### src/rtl/i2s_codec_bridge.sv
// i2s_codec_bridge: WM8731 slave-mode I2S pins <-> left/right Avalon-ST sample streams.
// Optional macro I2S_CODEC_BRIDGE_LOOPBACK_EN adds i_loopback (ADC samples replayed on DAC).
module i2s_codec_bridge #(
  parameter int DATA_W      = 16,
  parameter int SYNC_STAGES = 2
) (
  input  logic              i_clk,
  input  logic              i_rst,
  input  logic              i_aud_bclk,
  input  logic              i_aud_adclrck,
  input  logic              i_aud_adcdat,
  input  logic              i_aud_daclrck,
  output logic              o_aud_dacdat,
  output logic [DATA_W-1:0] adc_left_data,
  output logic              adc_left_valid,
  input  logic              adc_left_ready,
  output logic [DATA_W-1:0] adc_right_data,
  output logic              adc_right_valid,
  input  logic              adc_right_ready,
  input  logic [DATA_W-1:0] dac_left_data,
  input  logic              dac_left_valid,
  output logic              dac_left_ready,
  input  logic [DATA_W-1:0] dac_right_data,
  input  logic              dac_right_valid,
  output logic              dac_right_ready,
`ifdef I2S_CODEC_BRIDGE_LOOPBACK_EN
  input  logic              i_loopback,
`endif
  input  logic              i_clr_status,
  output logic              o_adc_overrun,
  output logic              o_dac_underrun
);

  localparam int CNT_W = $clog2(DATA_W + 1);
  localparam logic [CNT_W-1:0] CNT_FULL = CNT_W'(DATA_W);

  logic [SYNC_STAGES-1:0] bclk_sync, adclrck_sync, adcdat_sync, daclrck_sync;
  logic bclk_s, adclrck_s, adcdat_s, daclrck_s, bclk_prev;
  logic bclk_rise, bclk_fall;

  logic [DATA_W-1:0] rx_shift;
  logic [CNT_W-1:0]  rx_cnt;
  logic rx_ch, rx_lr_prev, rx_hist, rx_armed, cap;
  logic overrun_evt;

  logic [DATA_W-1:0] sink_l, sink_r, tx_shift, load_word;
  logic sink_l_full, sink_r_full;
  logic [CNT_W-1:0]  tx_cnt;
  logic tx_lr_prev, tx_hist, dac_load, load_left, load_right, underrun_evt, loop_on;

`ifdef I2S_CODEC_BRIDGE_LOOPBACK_EN
  assign loop_on = i_loopback;
`else
  assign loop_on = 1'b0;
`endif

  // All four pins share the same depth so LRCK/DATA keep their alignment to BCLK.
  always_ff @(posedge i_clk or posedge i_rst) begin
    if (i_rst) begin
      bclk_sync    <= '0;
      adclrck_sync <= '0;
      adcdat_sync  <= '0;
      daclrck_sync <= '0;
      bclk_prev    <= 1'b0;
    end else begin
      bclk_sync    <= {bclk_sync[SYNC_STAGES-2:0], i_aud_bclk};
      adclrck_sync <= {adclrck_sync[SYNC_STAGES-2:0], i_aud_adclrck};
      adcdat_sync  <= {adcdat_sync[SYNC_STAGES-2:0], i_aud_adcdat};
      daclrck_sync <= {daclrck_sync[SYNC_STAGES-2:0], i_aud_daclrck};
      bclk_prev    <= bclk_s;
    end
  end

  assign bclk_s    = bclk_sync[SYNC_STAGES-1];
  assign adclrck_s = adclrck_sync[SYNC_STAGES-1];
  assign adcdat_s  = adcdat_sync[SYNC_STAGES-1];
  assign daclrck_s = daclrck_sync[SYNC_STAGES-1];
  assign bclk_rise = bclk_s & ~bclk_prev;
  assign bclk_fall = ~bclk_s & bclk_prev;

  // The first edge after reset only records LRCK; capture arms at the first real transition.
  always_ff @(posedge i_clk or posedge i_rst) begin
    if (i_rst) begin
      rx_shift   <= '0;
      rx_cnt     <= '0;
      rx_ch      <= 1'b0;
      rx_lr_prev <= 1'b0;
      rx_hist    <= 1'b0;
      rx_armed   <= 1'b0;
      cap        <= 1'b0;
    end else begin
      cap <= 1'b0;
      if (bclk_rise) begin
        rx_hist    <= 1'b1;
        rx_lr_prev <= adclrck_s;
        if (rx_hist && (adclrck_s != rx_lr_prev)) begin
          rx_cnt   <= '0;
          rx_ch    <= adclrck_s;
          rx_armed <= 1'b1;
        end else if (rx_armed && (rx_cnt < CNT_FULL)) begin
          rx_shift <= {rx_shift[DATA_W-2:0], adcdat_s};
          rx_cnt   <= rx_cnt + CNT_W'(1);
          cap      <= (rx_cnt == CNT_FULL - CNT_W'(1));
        end
      end
    end
  end

  // Streams: a beat transfers on a cycle with valid && ready; valid and data hold until then.
  always_ff @(posedge i_clk or posedge i_rst) begin
    if (i_rst) begin
      adc_left_data  <= '0;
      adc_left_valid <= 1'b0;
    end else if (cap && !rx_ch) begin
      adc_left_data  <= rx_shift;
      adc_left_valid <= 1'b1;
    end else if (adc_left_valid && adc_left_ready) begin
      adc_left_valid <= 1'b0;
    end
  end

  always_ff @(posedge i_clk or posedge i_rst) begin
    if (i_rst) begin
      adc_right_data  <= '0;
      adc_right_valid <= 1'b0;
    end else if (cap && rx_ch) begin
      adc_right_data  <= rx_shift;
      adc_right_valid <= 1'b1;
    end else if (adc_right_valid && adc_right_ready) begin
      adc_right_valid <= 1'b0;
    end
  end

  assign overrun_evt = cap && (rx_ch ? (adc_right_valid && !adc_right_ready)
                                     : (adc_left_valid && !adc_left_ready));

  assign dac_load   = bclk_fall && tx_hist && (daclrck_s != tx_lr_prev);
  assign load_left  = dac_load && !daclrck_s && !loop_on;
  assign load_right = dac_load && daclrck_s && !loop_on;

  always_comb begin
    load_word    = '0;
    underrun_evt = 1'b0;
    if (loop_on) begin
      load_word = daclrck_s ? adc_right_data : adc_left_data;
    end else if (daclrck_s) begin
      load_word    = sink_r_full ? sink_r : '0;
      underrun_evt = dac_load && !sink_r_full;
    end else begin
      load_word    = sink_l_full ? sink_l : '0;
      underrun_evt = dac_load && !sink_l_full;
    end
  end

  // An accept in the load cycle comes last, so the buffer ends full with the new sample.
  always_ff @(posedge i_clk or posedge i_rst) begin
    if (i_rst) begin
      sink_l      <= '0;
      sink_l_full <= 1'b0;
      sink_r      <= '0;
      sink_r_full <= 1'b0;
    end else begin
      if (load_left)  sink_l_full <= 1'b0;
      if (load_right) sink_r_full <= 1'b0;
      if (dac_left_valid && !sink_l_full) begin
        sink_l      <= dac_left_data;
        sink_l_full <= 1'b1;
      end
      if (dac_right_valid && !sink_r_full) begin
        sink_r      <= dac_right_data;
        sink_r_full <= 1'b1;
      end
    end
  end

  assign dac_left_ready  = ~sink_l_full;
  assign dac_right_ready = ~sink_r_full;

  always_ff @(posedge i_clk or posedge i_rst) begin
    if (i_rst) begin
      tx_shift     <= '0;
      tx_cnt       <= '0;
      tx_lr_prev   <= 1'b0;
      tx_hist      <= 1'b0;
      o_aud_dacdat <= 1'b0;
    end else if (bclk_fall) begin
      tx_hist    <= 1'b1;
      tx_lr_prev <= daclrck_s;
      if (dac_load) begin
        tx_shift <= load_word;
        tx_cnt   <= '0;
      end else if (tx_cnt < CNT_FULL) begin
        o_aud_dacdat <= tx_shift[DATA_W-1];
        tx_shift     <= {tx_shift[DATA_W-2:0], 1'b0};
        tx_cnt       <= tx_cnt + CNT_W'(1);
      end else begin
        o_aud_dacdat <= 1'b0;
      end
    end
  end

  always_ff @(posedge i_clk or posedge i_rst) begin
    if (i_rst) begin
      o_adc_overrun  <= 1'b0;
      o_dac_underrun <= 1'b0;
    end else begin
      if (overrun_evt)       o_adc_overrun <= 1'b1;
      else if (i_clr_status) o_adc_overrun <= 1'b0;
      if (underrun_evt)      o_dac_underrun <= 1'b1;
      else if (i_clr_status) o_dac_underrun <= 1'b0;
    end
  end

endmodule

### config.mk
export PLATFORM = asap7
export DESIGN_NAME = i2s_codec_bridge
export DESIGN_NICKNAME = d
export VERILOG_FILES = /design/src/rtl/i2s_codec_bridge.sv
export SDC_FILE = /design/constraint.sdc
export NUM_CORES = 1
export LEC_CHECK = 0
export BUFFER_PORTS_ARGS = -buffer_cell BUFx4_ASAP7_75t_R
export CAP_MARGIN = 20
export CORE_MARGIN = 1.2
export CORE_UTILIZATION = 45
export CORNER = TC
export DETAILED_ROUTE_END_ITERATION = 7
export GPL_ROUTABILITY_DRIVEN = 0
export PLACE_DENSITY = 0.69
export SYNTH_ARGS = -nofsm -noshare
export SYNTH_HDL_FRONTEND = slang
export SYNTH_SLANG_ARGS = --single-unit
### constraint.sdc
# times in ps, capacitances in fF
create_clock -name i_clk -period 570 [get_ports i_clk]
set_input_delay 142.5 -clock i_clk [delete_from_list [all_inputs] [get_ports i_clk]]
set_output_delay 142.5 -clock i_clk [all_outputs]
set_load 2 [all_outputs]
==> metrics, run 1 <==
Initial Util 0.457; Yosys cell types 32; Critical Path End Type output port; WL/cell 1.82 um; Setup TNS 0 ps; antenna-violating nets left 0; Reg area 48.9 um^2; Post-synth ARST share 1.00; H-tree lvl count 4; Layout area overhead 22.3%; yosys warns 1; P_sw 292 uW; layout cell share with drive strength beyond 1 0.246; n_diodes 0; sequential power share 0.462; vias in the first global route 5352; row count 51; Worst VDD drop 2.69 mV; Setup violations, final 0; final hold viol count 0; XOR/XNOR Fraction of Synth Area 0.00585; setup ws final 165 ps; most common library cells after synthesis DFFASRHQNx1 (129), NAND2x1 (57), INVx1 (56); root buf cell BUFx4; 1st-pass router iterations 4; clock power share 0.299; IO Pins 82; post-synthesis sequential area ratio 0.560; Synth Instances 555; Post-CTS Resized 0; leakage power 77.7 nW; fraction of the mapped netlist area in compound gates 0.189; clock sink count 129; post-synth top area share 0.560; vias per inst 6.55; CP Max Fanout 20; Simple-Gate Fraction of Synth Area 0.177; data required time of the worst path 428 ps; Filler Cell Count 980; final wirelength 1570 um; Crit Path Class reg2out; startpoint class of the critical path flop; GRT Util Overall 0.0741; M3 wire length 787 um; first-pass GRT wire length 2570 um; post-CTS setup repair buffer count 0; Max stage delay on crit path 119 ps; status finished clean; part of the cycle the worst path needs 0.710; Final Skew 6.08 ps; dpl hpwl 1100 um; RSZ-0062 raised after global routing false; Area contributors post-synth DFFASRHQNx1 (56%), OA21x2 (6.0%), NAND2x1 (5.7%), AOI21x1 (4.9%), AO21x1 (3.8%); Primary FF master, synth DFFASRHQNx1; Mapped Area 87.3 um^2; worst rel slew slack 0.128; max-cap viol count 0; Pint 604 uW; CTS Buffer Depth 2; area of the multi-input gates 32.5 um^2; Iter 0 DRT Violations 143; worst path arrival time 262 ps; post-synthesis adder-cell area fraction 0; Crit path max-delay family flip-flops; M4 WL 138 um; PD cells 8390 mW/mm^2; die area 267 um^2; CTS hold repair buffers 0; Yosys reg bits 129; Routed M2 length 598 um; worst-skew pair later-pin latency 84 ps; CP Cell Sequence BUFx4; worst slew pin tran 279 ps; switching share of power 0.326; total power 896 uW; # DRC 0; DIE HEIGHT 16.3 um; pre-CTS setup slack 202 ps; WP buf/inv 1; top-count cell post-synth DFFASRHQNx1; CTS tree built; Die X 16.3 um; total grt overflow 0; Final nets 793; Vias 5669; hold crit path type reg2reg; slowest CP cell DFFASRHQNx1; fin. max-slew vios 0; PortBufs 81; clock-pin slew on the worst setup and hold paths 15 ps; TritonCTS Buffers 17; combinational share of power 0.239; Core Area 191 um^2; f_max 2470 MHz; largest family of logic cells by synthesized area compound AO/OA/AOI/OAI gates; largest net degree at the start of global routing 104; post-route minimum period 405 ps; Post-Syn Area per Cell 0.157 um^2; Synth area leader DFFASRHQNx1
## cell type report
class,count,area share
clock buffer,21,0.0380
clock inverter,11,0.00874
inverter,58,0.0247
multi-input combinational,329,0.305
sequential,129,0.458
tap,102,0.0279
tie,129,0.0528
timing repair buffer,86,0.0853
## worst paths after layout
path,start,to,slack [ps],cells past startpoint
setup / recovery,sink_l_full$_DFFE_PP0P_,dac_left_ready,165,1
setup reg to reg,daclrck_sync[1]$_DFF_PP0_,tx_shift[0]$_DFFE_PP0P_,206,4
max in group asynchronous,i_rst,tx_shift[8]$_DFFE_PP0P_,363,3
hold reg to reg,daclrck_sync[0]$_DFF_PP0_,daclrck_sync[1]$_DFF_PP0_,43,1
hold / removal,daclrck_sync[0]$_DFF_PP0_,daclrck_sync[1]$_DFF_PP0_,43,1
min in group asynchronous,i_rst,rx_shift[11]$_DFFE_PP0P_,88,2
## kinds of logic (layout without fill, tap and decap cells)
| family | count (synthesis) | count (layout) |
|---|---|---|
| AND/OR/NAND/NOR | 169 | 169 |
| XOR/XNOR | 3 | 3 |
| buffers and inverters | 96 | 176 |
| AO/OA/AOI/OAI | 157 | 157 |
| other | 1 | 129 |
| flip-flops | 129 | 129 |
## power by group through the flow
stage | combinational, mW | clock [mW] | sequential [mW]
global placement | 0.209 | 0 | 0.418
finish | 0.214 | 0.268 | 0.414
CTS | 0.214 | 0.270 | 0.414
detailed placement | 0.213 | 0 | 0.419
global route | 0.225 | 0.280 | 0.420
floorplan | 0.206 | 0 | 0.393
## routing by layer
| metal | vias up | part of all wire | global-route usage |
|---|---|---|---|
| M1 | 2132 | - | - |
| M4 | 57 | 0.088 | 0.0285 |
| M3 | 307 | 0.50 | 0.148 |
| M6 | 0 | 0 | 0 |
| M2 | 3173 | 0.38 | 0.166 |
| M7 | - | 0 | 0 |
| M5 | 0 | 0.032 | 0.0220 |
## through the flow
step	utilization	instances	instance area, um^2	hold slack [ps]
CTS	0.556	864	106	45.7
global placement	0.530	832	101	47.5
finish	0.559	865	107	42.9
detailed placement	0.530	832	101	48.6
global route	0.559	865	107	46.2
floorplan	-	683	92.9	46.6
## state kept, by name (all words and copies together), names as in the netlist, 2 cells and up
register        cells
adc_left_data      16
adc_right_data     16
adcdat_sync         2
adclrck_sync        2
bclk_sync           2
daclrck_sync        2
rx_cnt              5
rx_shift           16
sink_l             16
sink_r             16
tx_cnt              5
tx_shift           16
## cells in the final DEF (no fill, tap or decap), drive strengths merged
cell / instances
OA211: 2
OAI21: 24
OR3: 38
OAI22: 1
OA33: 1
OR5: 2
OR4: 3
TIEHI: 129
BUF: 107
INV: 69
AO221: 1
XOR2: 1
NOR2: 6
AND3: 36
AOI21: 37
DFFASRHQN: 129
AND5: 2
OA21: 51
XNOR2: 2
AND4: 19
AO21: 40
OR2: 5
NAND2: 58
No activity file was read; power rests on OpenSTA's default activity.
==> inputs of run 2 (changes only) <==
Clock period 570 ps to 420 ps, I/O delays scaled along.
==> run 2 against run 1 <==
  * Design area about the same
  * Critical path type unchanged
  * Via count up 0.81%
  * Largest cell class unchanged
  * Die area stayed put
  * Combinational power is 37% higher
  * First-iteration DRC count is 64% higher
  * Sequential cell count stayed put
  * Count of clock-buffer cells in the layout grew 3
  * Setup slack got worse by 110 ps
  * Wire length increased by 1.1%
  * Highest routed layer unchanged
  * Critical endpoint unchanged
  * Clock skew shrank 0.79 ps
  * Sequential power rose by 36%
  * Clock power rose by 35%
==> metrics, run 2 (synthesized netlist as in run 1, its figures left out) <==
Initial Util 0.457; largest net degree at the start of global routing 59; Core Area 191 um^2; PortBufs 81; DIE HEIGHT 16.3 um; vias in the first global route 5363; # DRC 0; vias per inst 6.58; WL/cell 1.83 um; CTS tree built; post-layout util 0.559; final hold viol count 0; layout cell share with drive strength beyond 1 0.250; TritonCTS Buffers 17; Die X 16.3 um; Setup violations, final 0; Worst VDD drop 3.78 mV; worst slew pin tran 160 ps; clock power share 0.297; status finished clean; GRT Util Overall 0.0761; first-pass GRT wire length 2630 um; n_diodes 0; dpl hpwl 1140 um; die area 267 um^2; Max stage delay on crit path 121 ps; fin. max-slew vios 0; post-route minimum period 366 ps; Iter 0 DRT Violations 234; sequential power share 0.462; Post-CTS Resized 0; CP Cell Sequence BUFx4; PD cells 11400 mW/mm^2; Critical Path End Type output port; clock-pin slew on the worst setup and hold paths 14 ps; final wirelength 1590 um; antenna-violating nets left 0; slowest CP cell DFFASRHQNx1; Post-Place Cells 838; startpoint class of the critical path flop; Final nets 798; P_sw 389 uW; worst-skew pair later-pin latency 83 ps; Crit path max-delay family flip-flops; row count 51; worst path arrival time 261 ps; RSZ-0062 raised after global routing false; f_max 2730 MHz; Crit Path Class reg2out; part of the cycle the worst path needs 0.872; combinational share of power 0.241; clock sink count 129; CP Max Fanout 20; H-tree lvl count 4; Final Skew 5.29 ps; Setup TNS 0 ps; CTS hold repair buffers 0; hold crit path type in2reg; Filler Cell Count 1024; root buf cell BUFx4; max-cap viol count 0; total grt overflow 0; non-filler instance count after layout 869; Vias 5715; IO Pins 82; Layout area overhead 22.4%; 1st-pass router iterations 4; CTS Buffer Depth 2; data required time of the worst path 315 ps; post-CTS setup repair buffer count 0; Pint 826 uW; WP buf/inv 1; switching share of power 0.320; leakage power 77.8 nW; highest-count cells in the layout ignoring fill and taps DFFASRHQNx1 (129), TIEHIx1 (129), BUFx4 (82); worst rel slew slack 0.501
run 2: cell types whose count changed in the layout (fill, tap and decap cells not counted), sizes merged:
| cell | previous run | this run |
|---|---|---|
| BUF | 107 | 115 |
| INV | 69 | 65 |
run 2: power by group through the flow:
stage | Clock (mW) | Combinational, mW | Sequential (mW)
detailed placement | 0 | 0.292 | 0.567
CTS | 0.365 | 0.293 | 0.561
global route | 0.378 | 0.309 | 0.570
floorplan | 0 | 0.280 | 0.532
finish | 0.361 | 0.293 | 0.561
global placement | 0 | 0.287 | 0.566
run 2: path summary, 6_finish.rpt:
path	start	to	slack, ps	cells past startpoint
min in group asynchronous	i_rst	o_adc_overrun$_DFFE_PP0P_	45	2
setup / recovery	sink_l_full$_DFFE_PP0P_	dac_left_ready	54	1
max in group asynchronous	i_rst	rx_hist$_DFFE_PP0P_	262	3
hold reg to reg	bclk_sync[0]$_DFF_PP0_	bclk_sync[1]$_DFF_PP0_	44	1
hold / removal	i_aud_adclrck	adclrck_sync[0]$_DFF_PP0_	31	1
setup reg to reg	bclk_prev$_DFF_PP0_	tx_shift[15]$_DFFE_PP0P_	117	5
run 2: per-stage QoR:
step | area [um^2] | worst slack [ps] | hold slack (ps) | power, mW
floorplan | 92.9 | 150 | 46.6 | 0.812
global placement | 102 | 120 | 47.3 | 0.853
detailed placement | 102 | 117 | 47.3 | 0.859
CTS | 107 | 50.5 | 28.0 | 1.22
global route | 107 | 38.6 | 23.4 | 1.26
finish | 107 | 53.6 | 30.5 | 1.21
run 2: routing by layer:
| metal | track usage | wire length, um | vias up |
|---|---|---|---|
| M7 | 0 | 0 | - |
| M3 | 0.146 | 775 | 309 |
| M2 | 0.179 | 638 | 3208 |
| M4 | 0.0232 | 119 | 58 |
| M1 | - | - | 2140 |
| M5 | 0.0274 | 59 | 0 |
| M6 | 0 | 0 | 0 |
run 2: layout make-up:
cell class | count | area (um^2) | share of cell area
timing repair buffer | 91 | 9.26 | 0.0866
sequential | 129 | 48.9 | 0.458
multi-input combinational | 329 | 32.5 | 0.304
tap | 102 | 2.97 | 0.0278
tie | 129 | 5.64 | 0.0528
clock inverter | 7 | 0.598 | 0.00559
clock buffer | 24 | 4.34 | 0.0407
inverter | 58 | 2.62 | 0.0246
==> inputs of run 3 (changes only) <==
Settings changed: GPL_TIMING_DRIVEN from default to 0.
==> run 3 against run 2 <==
  * Sequential share of layout area decreased by 1.3 points
  * Critical path depth rose by 1
  * Clock power down 1%
  * Largest cell class unchanged
  * Highest routed layer unchanged
==> metrics, run 3 (synthesized netlist as in run 1, its figures left out) <==
row count 51; part of the cycle the worst path needs 0.709; CTS hold repair buffers 0; leakage power 82.4 nW; PortBufs 81; root buf cell BUFx4; post-CTS setup repair buffer count 0; status finished clean; hold crit path type in2reg; Final nets 828; largest net degree at the start of global routing 62; first-pass GRT wire length 2710 um; H-tree lvl count 4; Die X 16.3 um; final hold viol count 0; Routed M2 length 634 um; n_diodes 0; RSZ-0062 raised after global routing false; Post-CTS Resized 0; IO Pins 82; Setup violations, final 0; die area 267 um^2; FF-to-FF path depth 5; antenna-violating nets left 0; GRT Util Overall 0.0778; Hold Path Stages 1; CTS tree built; Critical Path End Type output port; total grt overflow 0; worst rel slew slack 0.530; Layout area overhead 25.9%; data required time of the worst path 315 ps; PD cells 11200 mW/mm^2; dpl hpwl 1240 um; CTS Buffer Depth 2; vias in the first global route 5552; Core Area 191 um^2; f_max 3360 MHz; DIE HEIGHT 16.3 um; clock-pin slew on the worst setup and hold paths 16 ps; startpoint class of the critical path flop; Final Skew 5.75 ps; fin. max-slew vios 0; Iter 0 DRT Violations 163; final wirelength 1620 um; vias per inst 6.47; worst path arrival time 193 ps; highest-count cells in the layout ignoring fill and taps DFFASRHQNx1 (129), TIEHIx1 (129), BUFx4 (82); M4 WL 142 um; CP Max Fanout 3; Worst VDD drop 3.71 mV; TritonCTS Buffers 17; Initial Util 0.457; max-cap viol count 0; layout cell share with drive strength beyond 1 0.279; WL/cell 1.80 um; post-route minimum period 298 ps; clock sink count 129; # DRC 0; post-layout util 0.575; Vias 5822; Setup TNS 0 ps; M3 wire length 795 um; Crit Path Class reg2out; worst-skew pair later-pin latency 84 ps; 1st-pass router iterations 4; worst slew pin tran 150 ps
-- run 3: changes by cell type in the layout (fill, tap and decap cells not counted), sizes merged --
cell,change
INV,+4
BUF,+27
-- run 3: layout make-up --
type | instances | area, um^2
flip-flops and latches | 129 | 48.9
plain buffers | 38 | 3.22
tie cells | 129 | 5.64
clock buffers | 21 | 3.89
repair buffers | 83 | 9.14
inverters | 58 | 2.64
clock inverters | 11 | 0.977
multi-input cells | 329 | 32.5
fillers | 1001 | 81.2
well taps | 102 | 2.97
-- run 3: critical path: stages (launching register included) --
cell         delay, ps
DFFASRHQNx1         70
INVx1               14
BUFx4               26
-- run 3: per-layer routing --
layer | vias to the layer above | part of all wire | global-route usage
M1 | 2201 | - | -
M2 | 3280 | 0.39 | 0.182
M3 | 286 | 0.49 | 0.150
M4 | 55 | 0.088 | 0.0298
M5 | 0 | 0.031 | 0.0207
M6 | 0 | 0 | 0
M7 | - | 0 | 0
-- run 3: where the power goes --
part	internal, mW	switching, mW
Combinational	0.176	0.155
Sequential	0.447	0.0931
Clock	0.201	0.154
-- run 3: path summary, 6_finish.rpt --
path / start / to / slack (ps)
worst max-delay path: adc_right_valid$_DFFE_PP0P_ / adc_right_valid / 122
worst min-delay path: i_aud_daclrck / daclrck_sync[0]$_DFF_PP0_ / 29
worst max register to register: daclrck_sync[1]$_DFF_PP0_ / tx_shift[9]$_DFFE_PP0P_ / 158
worst min register to register: adcdat_sync[0]$_DFF_PP0_ / adcdat_sync[1]$_DFF_PP0_ / 47
max in group asynchronous: i_rst / rx_hist$_DFFE_PP0P_ / 233
min in group asynchronous: i_rst / o_adc_overrun$_DFFE_PP0P_ / 39
-- run 3: stage by stage --
stage	area [um^2]	instances	setup WS [ps]	hold WS [ps]	power (mW)
floorplan	92.9	683	150	46.6	0.812
global placement	104	866	74.7	47.2	0.870
detailed placement	105	868	156	47.4	0.877
CTS	110	900	120	26.9	1.23
global route	110	900	112	24.0	1.27
finish	110	900	122	29.5	1.23
